<file path="config.mk">
export PLATFORM = asap7
export DESIGN_NAME = usb_status_uart_tx
export DESIGN_NICKNAME = d
export VERILOG_FILES = /design/src/rtl/usb_status_pkg.sv /design/src/rtl/usb_status_uart_tx_baud_tick.sv /design/src/rtl/usb_status_uart_tx.sv
export SDC_FILE = /design/constraint.sdc
export NUM_CORES = 1
export LEC_CHECK = 0
export BUFFER_PORTS_ARGS = -buffer_cell BUFx4_ASAP7_75t_R
export CORE_MARGIN = 1.5
export CORE_UTILIZATION = 53
export CORNER = BC
export DETAILED_ROUTE_END_ITERATION = 7
export GPL_TIMING_DRIVEN = 0
export PLACE_DENSITY_LB_ADDON = 0.25
export SLEW_MARGIN = 20
export SYNTH_ARGS = -nofsm -noshare
export SYNTH_HDL_FRONTEND = slang
export SYNTH_SLANG_ARGS = --single-unit
</file>
<file path="constraint.sdc">
# times in ps, capacitances in fF
create_clock -name clk48 -period 200 [get_ports clk48]
set_input_delay 20 -clock clk48 [delete_from_list [all_inputs] [get_ports clk48]]
set_output_delay 20 -clock clk48 [all_outputs]
set_load 10 [all_outputs]
</file>
<file path="src/rtl/usb_status_pkg.sv">
// usb_status_pkg
// Shared definitions for the status-stream UART transmitter: the FSM state
// enum, the bit-period helper and the frame length.
// Build option: USB_STATUS_UART_PARITY_EN adds an even-parity bit (8E1).
// No ports (package).

package usb_status_pkg;

    typedef enum logic [2:0] {
        ST_IDLE  = 3'd0,
        ST_REQ   = 3'd1,
        ST_START = 3'd2,
        ST_DATA  = 3'd3,
`ifdef USB_STATUS_UART_PARITY_EN
        ST_PARITY = 3'd4,
`endif
        ST_STOP  = 3'd5
    } state_t;

`ifdef USB_STATUS_UART_PARITY_EN
    localparam int FRAME_BITS = 11;
`else
    localparam int FRAME_BITS = 10;
`endif

    // Rounded clocks per bit so the baud error stays within half a clock.
    function automatic int calc_clks_per_bit(input int clk_hz, input int baud);
        return (clk_hz + baud / 2) / baud;
    endfunction

endpackage

</file>
<file path="src/rtl/usb_status_uart_tx_baud_tick.sv">
// uart_baud_tick
// Bit-period counter. Counts 0..CLKS_PER_BIT-1 and flags the last count so
// the FSM advances exactly once per bit time.
// Ports:
//   clk48    in  1  system clock
//   rst      in  1  asynchronous active-high reset
//   restart  in  1  synchronous clear; count is 0 on the following cycle
//   tick     out 1  high while count == CLKS_PER_BIT-1

module uart_baud_tick #(
    parameter int CLKS_PER_BIT = 417
) (
    input  logic clk48,
    input  logic rst,
    input  logic restart,
    output logic tick
);

    localparam int CW = (CLKS_PER_BIT > 1) ? $clog2(CLKS_PER_BIT) : 1;
    localparam logic [CW-1:0] TC = CW'(CLKS_PER_BIT - 1);

    logic [CW-1:0] cnt;

    assign tick = (cnt == TC);

    always_ff @(posedge clk48 or posedge rst) begin
        if (rst) begin
            cnt <= '0;
        end else if (restart || tick) begin
            cnt <= '0;
        end else begin
            cnt <= cnt + CW'(1);
        end
    end

endmodule

</file>
<file path="src/rtl/usb_status_uart_tx.sv">
// usb_status_uart_tx
// Pulls bytes from the status annunciator over its level-request handshake
// and sends each one as asynchronous serial (8N1, or 8E1 when
// USB_STATUS_UART_PARITY_EN is defined).
// Ports:
//   clk48  in  1  system clock
//   rst    in  1  asynchronous active-high reset
//   en     in  1  stream enable; gates only the start of a new request
//   inc    out 1  byte request to the annunciator (level)
//   din    in  8  byte from the annunciator
//   din_v  in  1  byte valid from the annunciator
//   tx     out 1  serial line, idle high
//   busy   out 1  high from byte capture to end of stop bit
//
// state  | meaning
// IDLE   | line idle, inc low; at least one cycle so annunciator clears inhibit
// REQ    | inc high, waiting for din_v (first cycle ignores stale din_v)
// START  | start bit (tx low)
// DATA   | 8 data bits, LSB first
// PARITY | even parity bit (parity build only)
// STOP   | stop bit (tx high), then back to IDLE

module usb_status_uart_tx
    import usb_status_pkg::*;
#(
    parameter int CLK_HZ       = 48000000,
    parameter int BAUD         = 115200,
    parameter int CLKS_PER_BIT = calc_clks_per_bit(CLK_HZ, BAUD)
) (
    input  logic       clk48,
    input  logic       rst,
    input  logic       en,
    output logic       inc,
    input  logic [7:0] din,
    input  logic       din_v,
    output logic       tx,
    output logic       busy
);

    state_t     state;
    logic [7:0] shreg;
    logic [2:0] bit_idx;
    logic       req_armed;
    logic       par_bit;
    logic       tick;
    logic       restart;

    // Holding the counter clear outside the timed states makes every timed
    // state start from count 0; inside them the counter self-wraps on tick,
    // which coincides with every state change.
    assign restart = (state == ST_IDLE) || (state == ST_REQ);

    uart_baud_tick #(
        .CLKS_PER_BIT(CLKS_PER_BIT)
    ) u_baud (
        .clk48   (clk48),
        .rst     (rst),
        .restart (restart),
        .tick    (tick)
    );

    always_ff @(posedge clk48 or posedge rst) begin
        if (rst) begin
            state     <= ST_IDLE;
            inc       <= 1'b0;
            tx        <= 1'b1;
            busy      <= 1'b0;
            shreg     <= '0;
            bit_idx   <= '0;
            req_armed <= 1'b0;
            par_bit   <= 1'b0;
        end else begin
            case (state)
                ST_IDLE: begin
                    inc <= 1'b0;
                    tx  <= 1'b1;
                    if (en) begin
                        state     <= ST_REQ;
                        inc       <= 1'b1;
                        req_armed <= 1'b0;
                    end
                end
                ST_REQ: begin
                    // The annunciator needs a cycle to see inc before its
                    // dout_v means anything.
                    if (!req_armed) begin
                        req_armed <= 1'b1;
                    end else if (din_v) begin
                        shreg   <= din;
                        par_bit <= ^din;
                        state   <= ST_START;
                        inc     <= 1'b0;
                        tx      <= 1'b0;
                        busy    <= 1'b1;
                    end
                end
                ST_START: begin
                    if (tick) begin
                        state <= ST_DATA;
                        tx    <= shreg[0];
                    end
                end
                ST_DATA: begin
                    if (tick) begin
                        if (bit_idx == 3'd7) begin
                            bit_idx <= 3'd0;
`ifdef USB_STATUS_UART_PARITY_EN
                            state <= ST_PARITY;
                            tx    <= par_bit;
`else
                            state <= ST_STOP;
                            tx    <= 1'b1;
`endif
                        end else begin
                            bit_idx <= bit_idx + 3'd1;
                            shreg   <= {1'b0, shreg[7:1]};
                            tx      <= shreg[1];
                        end
                    end
                end
`ifdef USB_STATUS_UART_PARITY_EN
                ST_PARITY: begin
                    if (tick) begin
                        state <= ST_STOP;
                        tx    <= 1'b1;
                    end
                end
`endif
                ST_STOP: begin
                    if (tick) begin
                        state <= ST_IDLE;
                        busy  <= 1'b0;
                        tx    <= 1'b1;
                    end
                end
                default: begin
                    state <= ST_IDLE;
                    inc   <= 1'b0;
                    tx    <= 1'b1;
                    busy  <= 1'b0;
                end
            endcase
        end
    end

endmodule

</file>
==> impl_metrics.py, run 1 <==
metrics = {
    "status": {
        "status": "complete, no violations",
    },
    "die": {
        "die_y_um": 9.389,
        "row_count": 23,
        "num_io_pins": 15,
        "dieWidth_um": 9.389,
        "die_area_um2": 88.15,
        "core_area_um2": 39.57,
        "start_util_pct": 54.68,
    },
    "synthesis": {
        "ys_seq_elements": 27,
        "synth_seq_area_share_pct": 47.30,
        "synth_area_leaders": "DFFASRHQNx1 47%, NAND2x1 7.3%, AO21x1 6.5%, AND3x1 4.9%, OA21x2 4.7%",
        "synth_area_leader_cell": "DFFASRHQNx1",
        "yosysWarnings": 1,
        "synth_cells": 149,
        "syn_area_um2": 21.64,
        "yosys.cell_types.count": 27,
        "synth_top_area_share_pct": 47.30,
        "syn_area_per_cell_um2": 0.1452,
    },
    "place": {
        "place.gp.congestion": 0.4812,
        "place_inst": 235,
        "placed_area_um2": 25.54,
        "hpwlAfterDp_um": 276.7,
        "io_buffers": 14,
    },
    "global_routing": {
        "grt_max_degree": 28,
        "overflow": 0,
        "grt_usage_pct": 5.596,
        "first_global_vias": 1504,
        "grt_pass1_wl_um": 664,
    },
    "sta": {
        "setup_viol": 0,
        "slew_headroom_pct": 46.39,
        "rsz0062_at_grt": "false",
        "finalHoldViolations": 0,
        "fmax_mhz": 5037,
        "drv_slew": 0,
        "fin_worst_skew_ps": 3.947,
        "min_period_over_period_pct": 99.26,
        "fin_crit_ps": 198.5,
        "worst_pin_slew_ps": 171.6,
    },
    "drt": {
        "ant_nets": 0,
        "totalWireLength_um": 382,
        "drc_errors": 0,
        "drt_iter0_markers": 70,
        "wl_per_cell_um": 1.547,
        "firstDrtPassIters": 3,
        "via_per_inst": 6.190,
        "via_count": 1529,
    },
    "setup_path": {
        "reg2reg_to": "u_baud.cnt[8]$_DFF_PP0_",
        "crit_end": "u_baud.cnt[8]$_DFF_PP0_",
        "endpoint_kind": "register",
        "reg2regPathDepth": 5,
        "ff2ff_setup_slack_ps": 1,
        "critPathKind": "reg2reg",
        "cp_max_fo": 5,
        "required_ps": 226,
        "critPathLaunchType": "register",
        "crit_arrival_ps": 225,
        "worstReg2RegStart": "u_baud.cnt[2]$_DFF_PP0_",
        "cp-startpoint": "u_baud.cnt[2]$_DFF_PP0_",
    },
    "pwr": {
        "power_density_nw_per_um2": 38570,
        "power_leakage_uw": 0.01386,
        "vdd_drop_max_uv": 10470,
    },
    "layout": {
        "fin_nets": 214,
        "layout-drive-gt1-share_pct": 30.85,
        "final_core_utilization_pct": 67.47,
        "post-route-cell-area_um2": 26.70,
        "antenna_cells": 0,
        "syn_to_final_growth_pct": 23.38,
        "layout_common_cells": "27 x DFFASRHQNx1, 27 x TIEHIx1, 18 x NAND2x1",
        "layout.cells.non_filler": 247,
    },
    "cts": {
        "ctsResizeCount": 0,
        "cts_tree": "built",
        "htreeDepth": 1,
        "clk_latency_ps": 38,
        "path_clk_slew_ps": 32,
        "cts_buffers": 3,
        "clock_sinks": 27,
        "cts_hold_buf": 0,
        "root_buffer": "BUFx2",
        "cts_buffer_depth": 2,
    },
    "hold_path": {
        "whs_path_depth": 3,
        "hp-class": "in2reg",
    },
    "run": {
        "cap_viol_max_count": 0,
    },
}
## where the power goes
part           total, µW  switching (µW)  internal [µW]
logic                543             261            282
registers            371            64.1            307
clock network        116            61.0           54.7
total               1030             386            643
## worst min-delay path by stage
| stage | slack [ps] | start | to |
|---|---|---|---|
| 6_report | 8 | en | req_armed$_DFFE_PP0P_ |
| 5_1_grt | 7 | en | req_armed$_DFFE_PP0P_ |
| 4_1_cts | 8 | en | req_armed$_DFFE_PP0P_ |
| 3_5_place_dp | 42 | req_armed$_DFFE_PP0P_ | req_armed$_DFFE_PP0P_ |
| 2_1_floorplan | 35 | en | req_armed$_DFFE_PP0P_ |
| 3_3_place_gp | 42 | req_armed$_DFFE_PP0P_ | req_armed$_DFFE_PP0P_ |
## worst max-delay path, cell delays in order (launching register included)
cell	delay [ps]
DFFASRHQNx1	52
OR4x1	39
OR4x1	35
OR2x2	22
XOR2x2	24
AND2x2	14
## metrics by stage
stage | setup TNS, ps | total power (µW) | setup slack [ps] | hold slack (ps)
2_1_floorplan | 0 | 802.5 | 3.650 | 35.00
3_3_place_gp | -10.02 | 856.6 | -2.784 | 41.81
3_5_place_dp | -11.71 | 868.6 | -3.361 | 42.05
4_1_cts | 0 | 1012 | 0.7316 | 7.869
5_1_grt | 0 | 1063 | 0.3455 | 6.871
6_report | 0 | 1030 | 1.481 | 8.451
## sequential cells by signal (all words and copies together) (netlist names)
signal      count
busy            1
tx              1
state           3
u_baud.cnt      9
req_armed       1
inc             1
shreg           8
bit_idx         3
## per-layer routing
metal / routed length [µm] / share of wire [%] / GRT usage [%]
M6: 0 / 0 / 0
M4: 29 / 7.6 / 1.480
M5: 16 / 4.2 / 1.775
M3: 191 / 50 / 10.99
M7: 0 / 0 / 0
M2: 146 / 38 / 13.00
## Yosys cell counts (all sizes together)
master,number
OA211,2
DFFASRHQN,27
OR2,3
OAI22,3
INV,11
AND3,12
OAI21,2
TIEHI,1
OR4,4
AO21,16
AND5,2
NAND2,19
OR3,8
AOI21,1
AO22,1
AND2,9
OA21,10
BUF,5
AO32,1
NOR2,8
XOR2,4
## cell families after synthesis
kind of cell / count (synthesis) / share of synthesized area [%]
DFF: 27 / 47.30
xor gates and xnor gates: 4 / 2.965
AOI/OAI and AO/OA: 36 / 17.05
other: 1 / 0.2022
and+or+nand+nor: 65 / 27.90
buffers and inverters: 16 / 4.582
## final cells by class
class | count | area [µm²]
multi-input cells | 105 | 10.37
repair buffers | 22 | 2.129
flip-flops and latches | 27 | 10.24
fillers | 209 | 12.87
plain buffers | 5 | 0.4957
tie cells | 27 | 1.181
well taps | 46 | 1.341
inverters | 11 | 0.4957
clock buffers | 4 | 0.4520
## repair_timing
item | 4_1_cts | 5_1_grt
endpoints found under the setup margin | 6 | 2
hold endpoints to repair | 0 | 0
pin swaps | 1 | 0
setup buffers | 5 | 3
Note: power is estimated with default switching activity, not from simulation.
==> run 2: changes to the inputs <==
--- a/config.mk
+++ b/config.mk
@@ -7,7 +7,7 @@
 export LEC_CHECK = 0
 export BUFFER_PORTS_ARGS = -buffer_cell BUFx4_ASAP7_75t_R
 export CORE_MARGIN = 1.5
-export CORE_UTILIZATION = 53
+export CORE_UTILIZATION = 60
 export CORNER = BC
 export DETAILED_ROUTE_END_ITERATION = 7
 export GPL_TIMING_DRIVEN = 0
==> constraint.sdc (replaced) <==
# times in ps, capacitances in fF
create_clock -name clk48 -period 256 [get_ports clk48]
set_input_delay 25.6 -clock clk48 [delete_from_list [all_inputs] [get_ports clk48]]
set_output_delay 25.6 -clock clk48 [all_outputs]
set_load 10 [all_outputs]
==> run 2 against run 1 <==
Against the previous run: die area is 8.0% lower; flip-flop and latch count unchanged; worst hold slack better by 5.8 ps; maximum frequency shrank 6.5%; sequential share of layout area up 1.5 points; cell count decreased by 4.9%; power down 28%; routed wire length down 6.5%; critical endpoint is now shreg[2]$_DFFE_PP0P_; largest cell class unchanged.
==> impl_metrics.py, run 2 (same netlist as run 1, synthesis figures left out) <==
metrics = {
    "cts": {
        "htreeDepth": 1,
        "cts_tree": "built",
        "cts_setup_buffers": 0,
        "root_buffer": "BUFx2",
        "cts_buffer_depth": 2,
        "cts_hold_buf": 0,
        "cts_buffers": 3,
        "clk_latency_ps": 37,
        "clock_sinks": 27,
        "path_clk_slew_ps": 32,
        "ctsResizeCount": 0,
    },
    "pwr": {
        "power_uw": 740.9,
        "power_density_nw_per_um2": 28810,
        "vdd_drop_max_uv": 7570,
        "power_leakage_uw": 0.01313,
    },
    "drt": {
        "routed-wl-m4_um": 34,
        "ant_nets": 0,
        "wl_m2_um": 125,
        "firstDrtPassIters": 3,
        "wl_per_cell_um": 1.519,
        "via_count": 1482,
        "drc_errors": 0,
        "via_per_inst": 6.306,
        "totalWireLength_um": 357,
        "wl_m3_um": 185,
        "drt_iter0_markers": 46,
    },
    "setup_path": {
        "critPathKind": "reg2reg",
        "cp-startpoint": "u_baud.cnt[1]$_DFF_PP0_",
        "critPathLaunchType": "register",
        "endpoint_kind": "register",
        "required_ps": 281,
        "worstReg2RegStart": "u_baud.cnt[1]$_DFF_PP0_",
        "crit_arrival_ps": 238,
        "cp_max_fo": 10,
    },
    "sta": {
        "rsz0062_at_grt": "false",
        "fin_setup_tns_ps": 0,
        "finalHoldViolations": 0,
        "min_period_over_period_pct": 82.98,
        "setup_viol": 0,
        "fin_worst_skew_ps": 3.200,
        "slew_headroom_pct": 47.24,
        "timing.hold.ws_ps": 14.28,
        "fin_crit_ps": 212.4,
        "worst_pin_slew_ps": 168.8,
        "fmax_mhz": 4708,
        "drv_slew": 0,
    },
    "die": {
        "die_area_um2": 81.09,
        "die_y_um": 9.005,
        "start_util_pct": 64.24,
        "core_area_um2": 33.68,
        "row_count": 21,
        "dieWidth_um": 9.005,
        "num_io_pins": 15,
    },
    "global_routing": {
        "overflow": 0,
        "first_global_vias": 1337,
        "grt_pass1_wl_um": 592,
        "grt_usage_pct": 5.613,
        "grt_max_degree": 28,
    },
    "layout": {
        "layout_common_cells": "27 x DFFASRHQNx1, 27 x TIEHIx1, 18 x NAND2x1",
        "layout-drive-gt1-share_pct": 27.98,
        "antenna_cells": 0,
        "layout.cells.non_filler": 235,
        "reg_top3": "u_baud.cnt (9), shreg (8)",
        "fin_nets": 206,
        "syn_to_final_growth_pct": 18.87,
        "largest_reg_flops": 9,
        "post-route-cell-area_um2": 25.72,
        "regMostFlops": "u_baud.cnt",
    },
    "hold_path": {
        "min-delay-start": "en",
        "hp-class": "in2reg",
    },
    "place": {
        "hpwlAfterDp_um": 266,
        "placed_area_um2": 25.43,
        "io_buffers": 14,
        "place.gp.congestion": 0.5114,
        "place_inst": 231,
    },
    "run": {
        "cap_viol_max_count": 0,
    },
    "status": {
        "status": "complete, no violations",
    },
}
## run 2: cell types whose count changed in the layout (fill, tap and decap cells not counted)
cell / previous run / this run
BUFx3: 9 / 1
BUFx12: 1 / 0
BUFx2: 5 / 6
## run 2: layout make-up
class / count / area, µm²
buffer: 5 / 0.4957
clock buffer: 4 / 0.2916
fill: 191 / 7.961
inverter: 11 / 0.4957
multi-input combinational: 105 / 10.37
sequential: 27 / 10.24
tap: 42 / 1.225
tie: 27 / 1.181
timing repair buffer: 14 / 1.429
## run 2: worst paths after layout
path / end / slack, ps / depth (start not counted)
worst max-delay path: shreg[2]$_DFFE_PP0P_ / 44 / 6
worst min-delay path: req_armed$_DFFE_PP0P_ / 14 / 3
worst max register to register: shreg[2]$_DFFE_PP0P_ / 44 / 6
worst min register to register: req_armed$_DFFE_PP0P_ / 42 / 1
max in group asynchronous: tx$_DFFE_PP1P_ / 164 / 2
min in group asynchronous: u_baud.cnt[8]$_DFF_PP0_ / 32 / 2
## run 2: routing by layer
metal,global-route usage (%),share of wire (%)
M5,1.395,3.1
M3,11.02,52
M2,13.48,35
M4,1.603,9.5
M6,0,0
M7,0,0
## run 2: power breakdown
part / switching, µW / internal [µW] / total [µW]
registers: 59.9 / 240 / 300
clock network: 46.2 / 21.1 / 67.3
logic: 183 / 191 / 374
## run 2: stage by stage
| step | setup slack, ps | utilization [%] |
|---|---|---|
| after floorplan | 59.65 | - |
| after global placement | 52.78 | 75.50 |
| after detailed placement | 50.94 | 75.50 |
| after CTS | 45.84 | 76.36 |
| after global routing | 39.62 | 76.36 |
| final | 43.58 | 76.36 |
## run 2: worst max-delay path, stage by stage (launching register included)
cell and delay, ps:
DFFASRHQNx1 59, AND3x1 26, AND5x2 38, OAI22x1 25
BUFx6f 24, NAND2x1 9, OA21x2 17
==> run 3: changes to the inputs <==
--- a/config.mk
+++ b/config.mk
@@ -7,7 +7,7 @@
 export LEC_CHECK = 0
 export BUFFER_PORTS_ARGS = -buffer_cell BUFx4_ASAP7_75t_R
 export CORE_MARGIN = 1.5
-export CORE_UTILIZATION = 60
+export CORE_UTILIZATION = 53
 export CORNER = BC
 export DETAILED_ROUTE_END_ITERATION = 7
 export GPL_TIMING_DRIVEN = 0
==> constraint.sdc (replaced) <==
# times in ps, capacitances in fF
create_clock -name clk48 -period 190 [get_ports clk48]
set_input_delay 19 -clock clk48 [delete_from_list [all_inputs] [get_ports clk48]]
set_output_delay 19 -clock clk48 [all_outputs]
set_load 10 [all_outputs]
==> run 3 against run 2 <==
Against the previous run: maximum frequency rose by 15%; final area rose by 6.5%; sequential share of layout area fell by 2.4 points; first-iteration DRC count fell by 33%; critical endpoint is now shreg[3]$_DFFE_PP0P_; largest cell class unchanged; largest power group unchanged.
==> impl_metrics.py, run 3 (same netlist as run 1, synthesis figures left out) <==
metrics = {
    "die": {
        "num_io_pins": 15,
        "row_count": 23,
        "start_util_pct": 54.68,
        "die_area_um2": 88.15,
        "die_y_um": 9.389,
        "core_area_um2": 39.57,
        "dieWidth_um": 9.389,
    },
    "pwr": {
        "clkPwrFrac_pct": 8.5,
        "power_leakage_uw": 0.01454,
        "vdd_drop_max_uv": 10480,
        "p_int_uw": 669.1,
        "p_comb_share_pct": 55.5,
        "power_uw": 1082,
        "pwr-share-seq_pct": 36.0,
        "switchingPower_uw": 413.1,
        "switching_share_pct": 38.17,
        "power_density_nw_per_um2": 39510,
    },
    "drt": {
        "wl_per_cell_um": 1.465,
        "via_per_inst": 5.882,
        "drc_errors": 0,
        "firstDrtPassIters": 2,
        "ant_nets": 0,
        "totalWireLength_um": 372,
        "via_count": 1494,
        "drt_iter0_markers": 31,
    },
    "setup_path": {
        "critPathLaunchType": "register",
        "cp_max_fo": 8,
        "crit_arrival_ps": 211,
        "crit_end": "shreg[3]$_DFFE_PP0P_",
        "reg2reg_to": "shreg[3]$_DFFE_PP0P_",
        "crit_chain": "BUFx6f, INVx1, AND5x2, OAI22x1, BUFx3, NAND2x1, OA21x2",
        "endpoint_kind": "register",
        "critical-path-max-stage-delay_ps": 48,
        "required_ps": 216,
        "crit_slowest_cell": "DFFASRHQNx1",
        "ff2ff_setup_slack_ps": 5,
        "critPathKind": "reg2reg",
        "reg2regPathDepth": 7,
        "cp-startpoint": "state[0]$_DFFE_PP0P_",
        "worstReg2RegStart": "state[0]$_DFFE_PP0P_",
    },
    "sta": {
        "drv_slew": 0,
        "timing.hold.ws_ps": 6.869,
        "slew_headroom_pct": 48.22,
        "fmax_mhz": 5409,
        "worst_pin_slew_ps": 165.7,
        "fin_crit_ps": 184.9,
        "setup_viol": 0,
        "min_period_over_period_pct": 97.31,
        "rsz0062_at_grt": "false",
        "finalHoldViolations": 0,
        "fin_worst_skew_ps": 3.417,
    },
    "global_routing": {
        "grt_pass1_wl_um": 616,
        "grt_usage_pct": 5.203,
        "overflow": 0,
        "gr-usage-m2_pct": 11.46,
        "use_m4_pct": 1.295,
        "busiest_layer": "M2",
        "grt_max_degree": 28,
        "first_global_vias": 1448,
        "use_m3_pct": 10.89,
    },
    "cts": {
        "cts_tree": "built",
        "cts_buffers": 3,
        "cts_hold_buf": 0,
        "clock_sinks": 27,
        "htreeDepth": 1,
        "path_clk_slew_ps": 34,
        "clk_latency_ps": 38,
        "root_buffer": "BUFx2",
        "cts_buffer_depth": 2,
    },
    "layout": {
        "layout-drive-gt1-share_pct": 33.65,
        "syn_to_final_growth_pct": 26.62,
        "regMostFlops": "u_baud.cnt",
        "final_core_utilization_pct": 69.23,
        "layout_common_cells": "27 x DFFASRHQNx1, 27 x TIEHIx1, 18 x NAND2x1",
        "largest_reg_flops": 9,
        "antenna_cells": 0,
        "fin_nets": 221,
        "reg_top3": "u_baud.cnt (9), shreg (8)",
    },
    "place": {
        "place.gp.congestion": 0.4803,
        "hpwlAfterDp_um": 270,
        "io_buffers": 14,
    },
    "hold_path": {
        "hp-class": "in2reg",
    },
    "run": {
        "cap_viol_max_count": 0,
    },
    "status": {
        "status": "complete, no violations",
    },
}
## run 3: power by group through the flow
stage                     combinational (µW)  clock, µW  sequential, µW
after global routing                     623       98.7             395
final                                    601       91.8             390
after floorplan                          444          0             401
after CTS                                562       95.0             390
after global placement                   495          0             409
after detailed placement                 501          0             412
## run 3: metrics by stage
stage	cell area [µm²]	instances	setup TNS [ps]	setup slack (ps)
after detailed placement	25.54	235	-65.19	-12.97
after global placement	25.54	235	-52.84	-10.81
after floorplan	22.77	175	-6.584	-3.287
after global routing	27.40	254	0	0.9406
final	27.40	254	0	5.115
after CTS	26.83	248	0	0.2414
## run 3: repair_timing
item	4_1_cts	5_1_grt
pin swaps	3	4
setup buffers	9	6
endpoints found under the hold margin	0	0
endpoints found under the setup margin	8	8
gates resized for setup	2	2
## run 3: cell type report
| class | instances | area [µm²] |
|---|---|---|
| Fill cell | 221 | 12.17 |
| Multi-Input combinational cell | 105 | 10.54 |
| Sequential cell | 27 | 10.24 |
| Timing Repair Buffer | 29 | 2.741 |
| Tap cell | 46 | 1.341 |
| Tie cell | 27 | 1.181 |
| Buffer | 5 | 0.5395 |
| Inverter | 11 | 0.5103 |
| Clock buffer | 3 | 0.2187 |
| Clock inverter | 1 | 0.08748 |
## run 3: per-layer routing
metal | part of all wire [%] | wire length [µm]
M2 | 38 | 143
M3 | 52 | 194
M4 | 6.2 | 23
M5 | 3.0 | 11
M6 | 0 | 0
M7 | 0 | 0
## run 3: critical path: cells and delay by family, from the launching register on
kind                   cells  cell delay [ps]
AO/OA/AOI/OAI              2               30
flip-flops                 1               48
buffers and inverters      3               50
AND/OR/NAND/NOR            2               42
## run 3: worst min-delay path by stage
stage	slack [ps]	start	endpoint	depth (start not counted)
global placement	42	req_armed$_DFFE_PP0P_	req_armed$_DFFE_PP0P_	1
detailed placement	43	req_armed$_DFFE_PP0P_	req_armed$_DFFE_PP0P_	1
finish	7	en	req_armed$_DFFE_PP0P_	3
floorplan	34	en	req_armed$_DFFE_PP0P_	2
global route	7	en	req_armed$_DFFE_PP0P_	3
CTS	5	en	req_armed$_DFFE_PP0P_	3
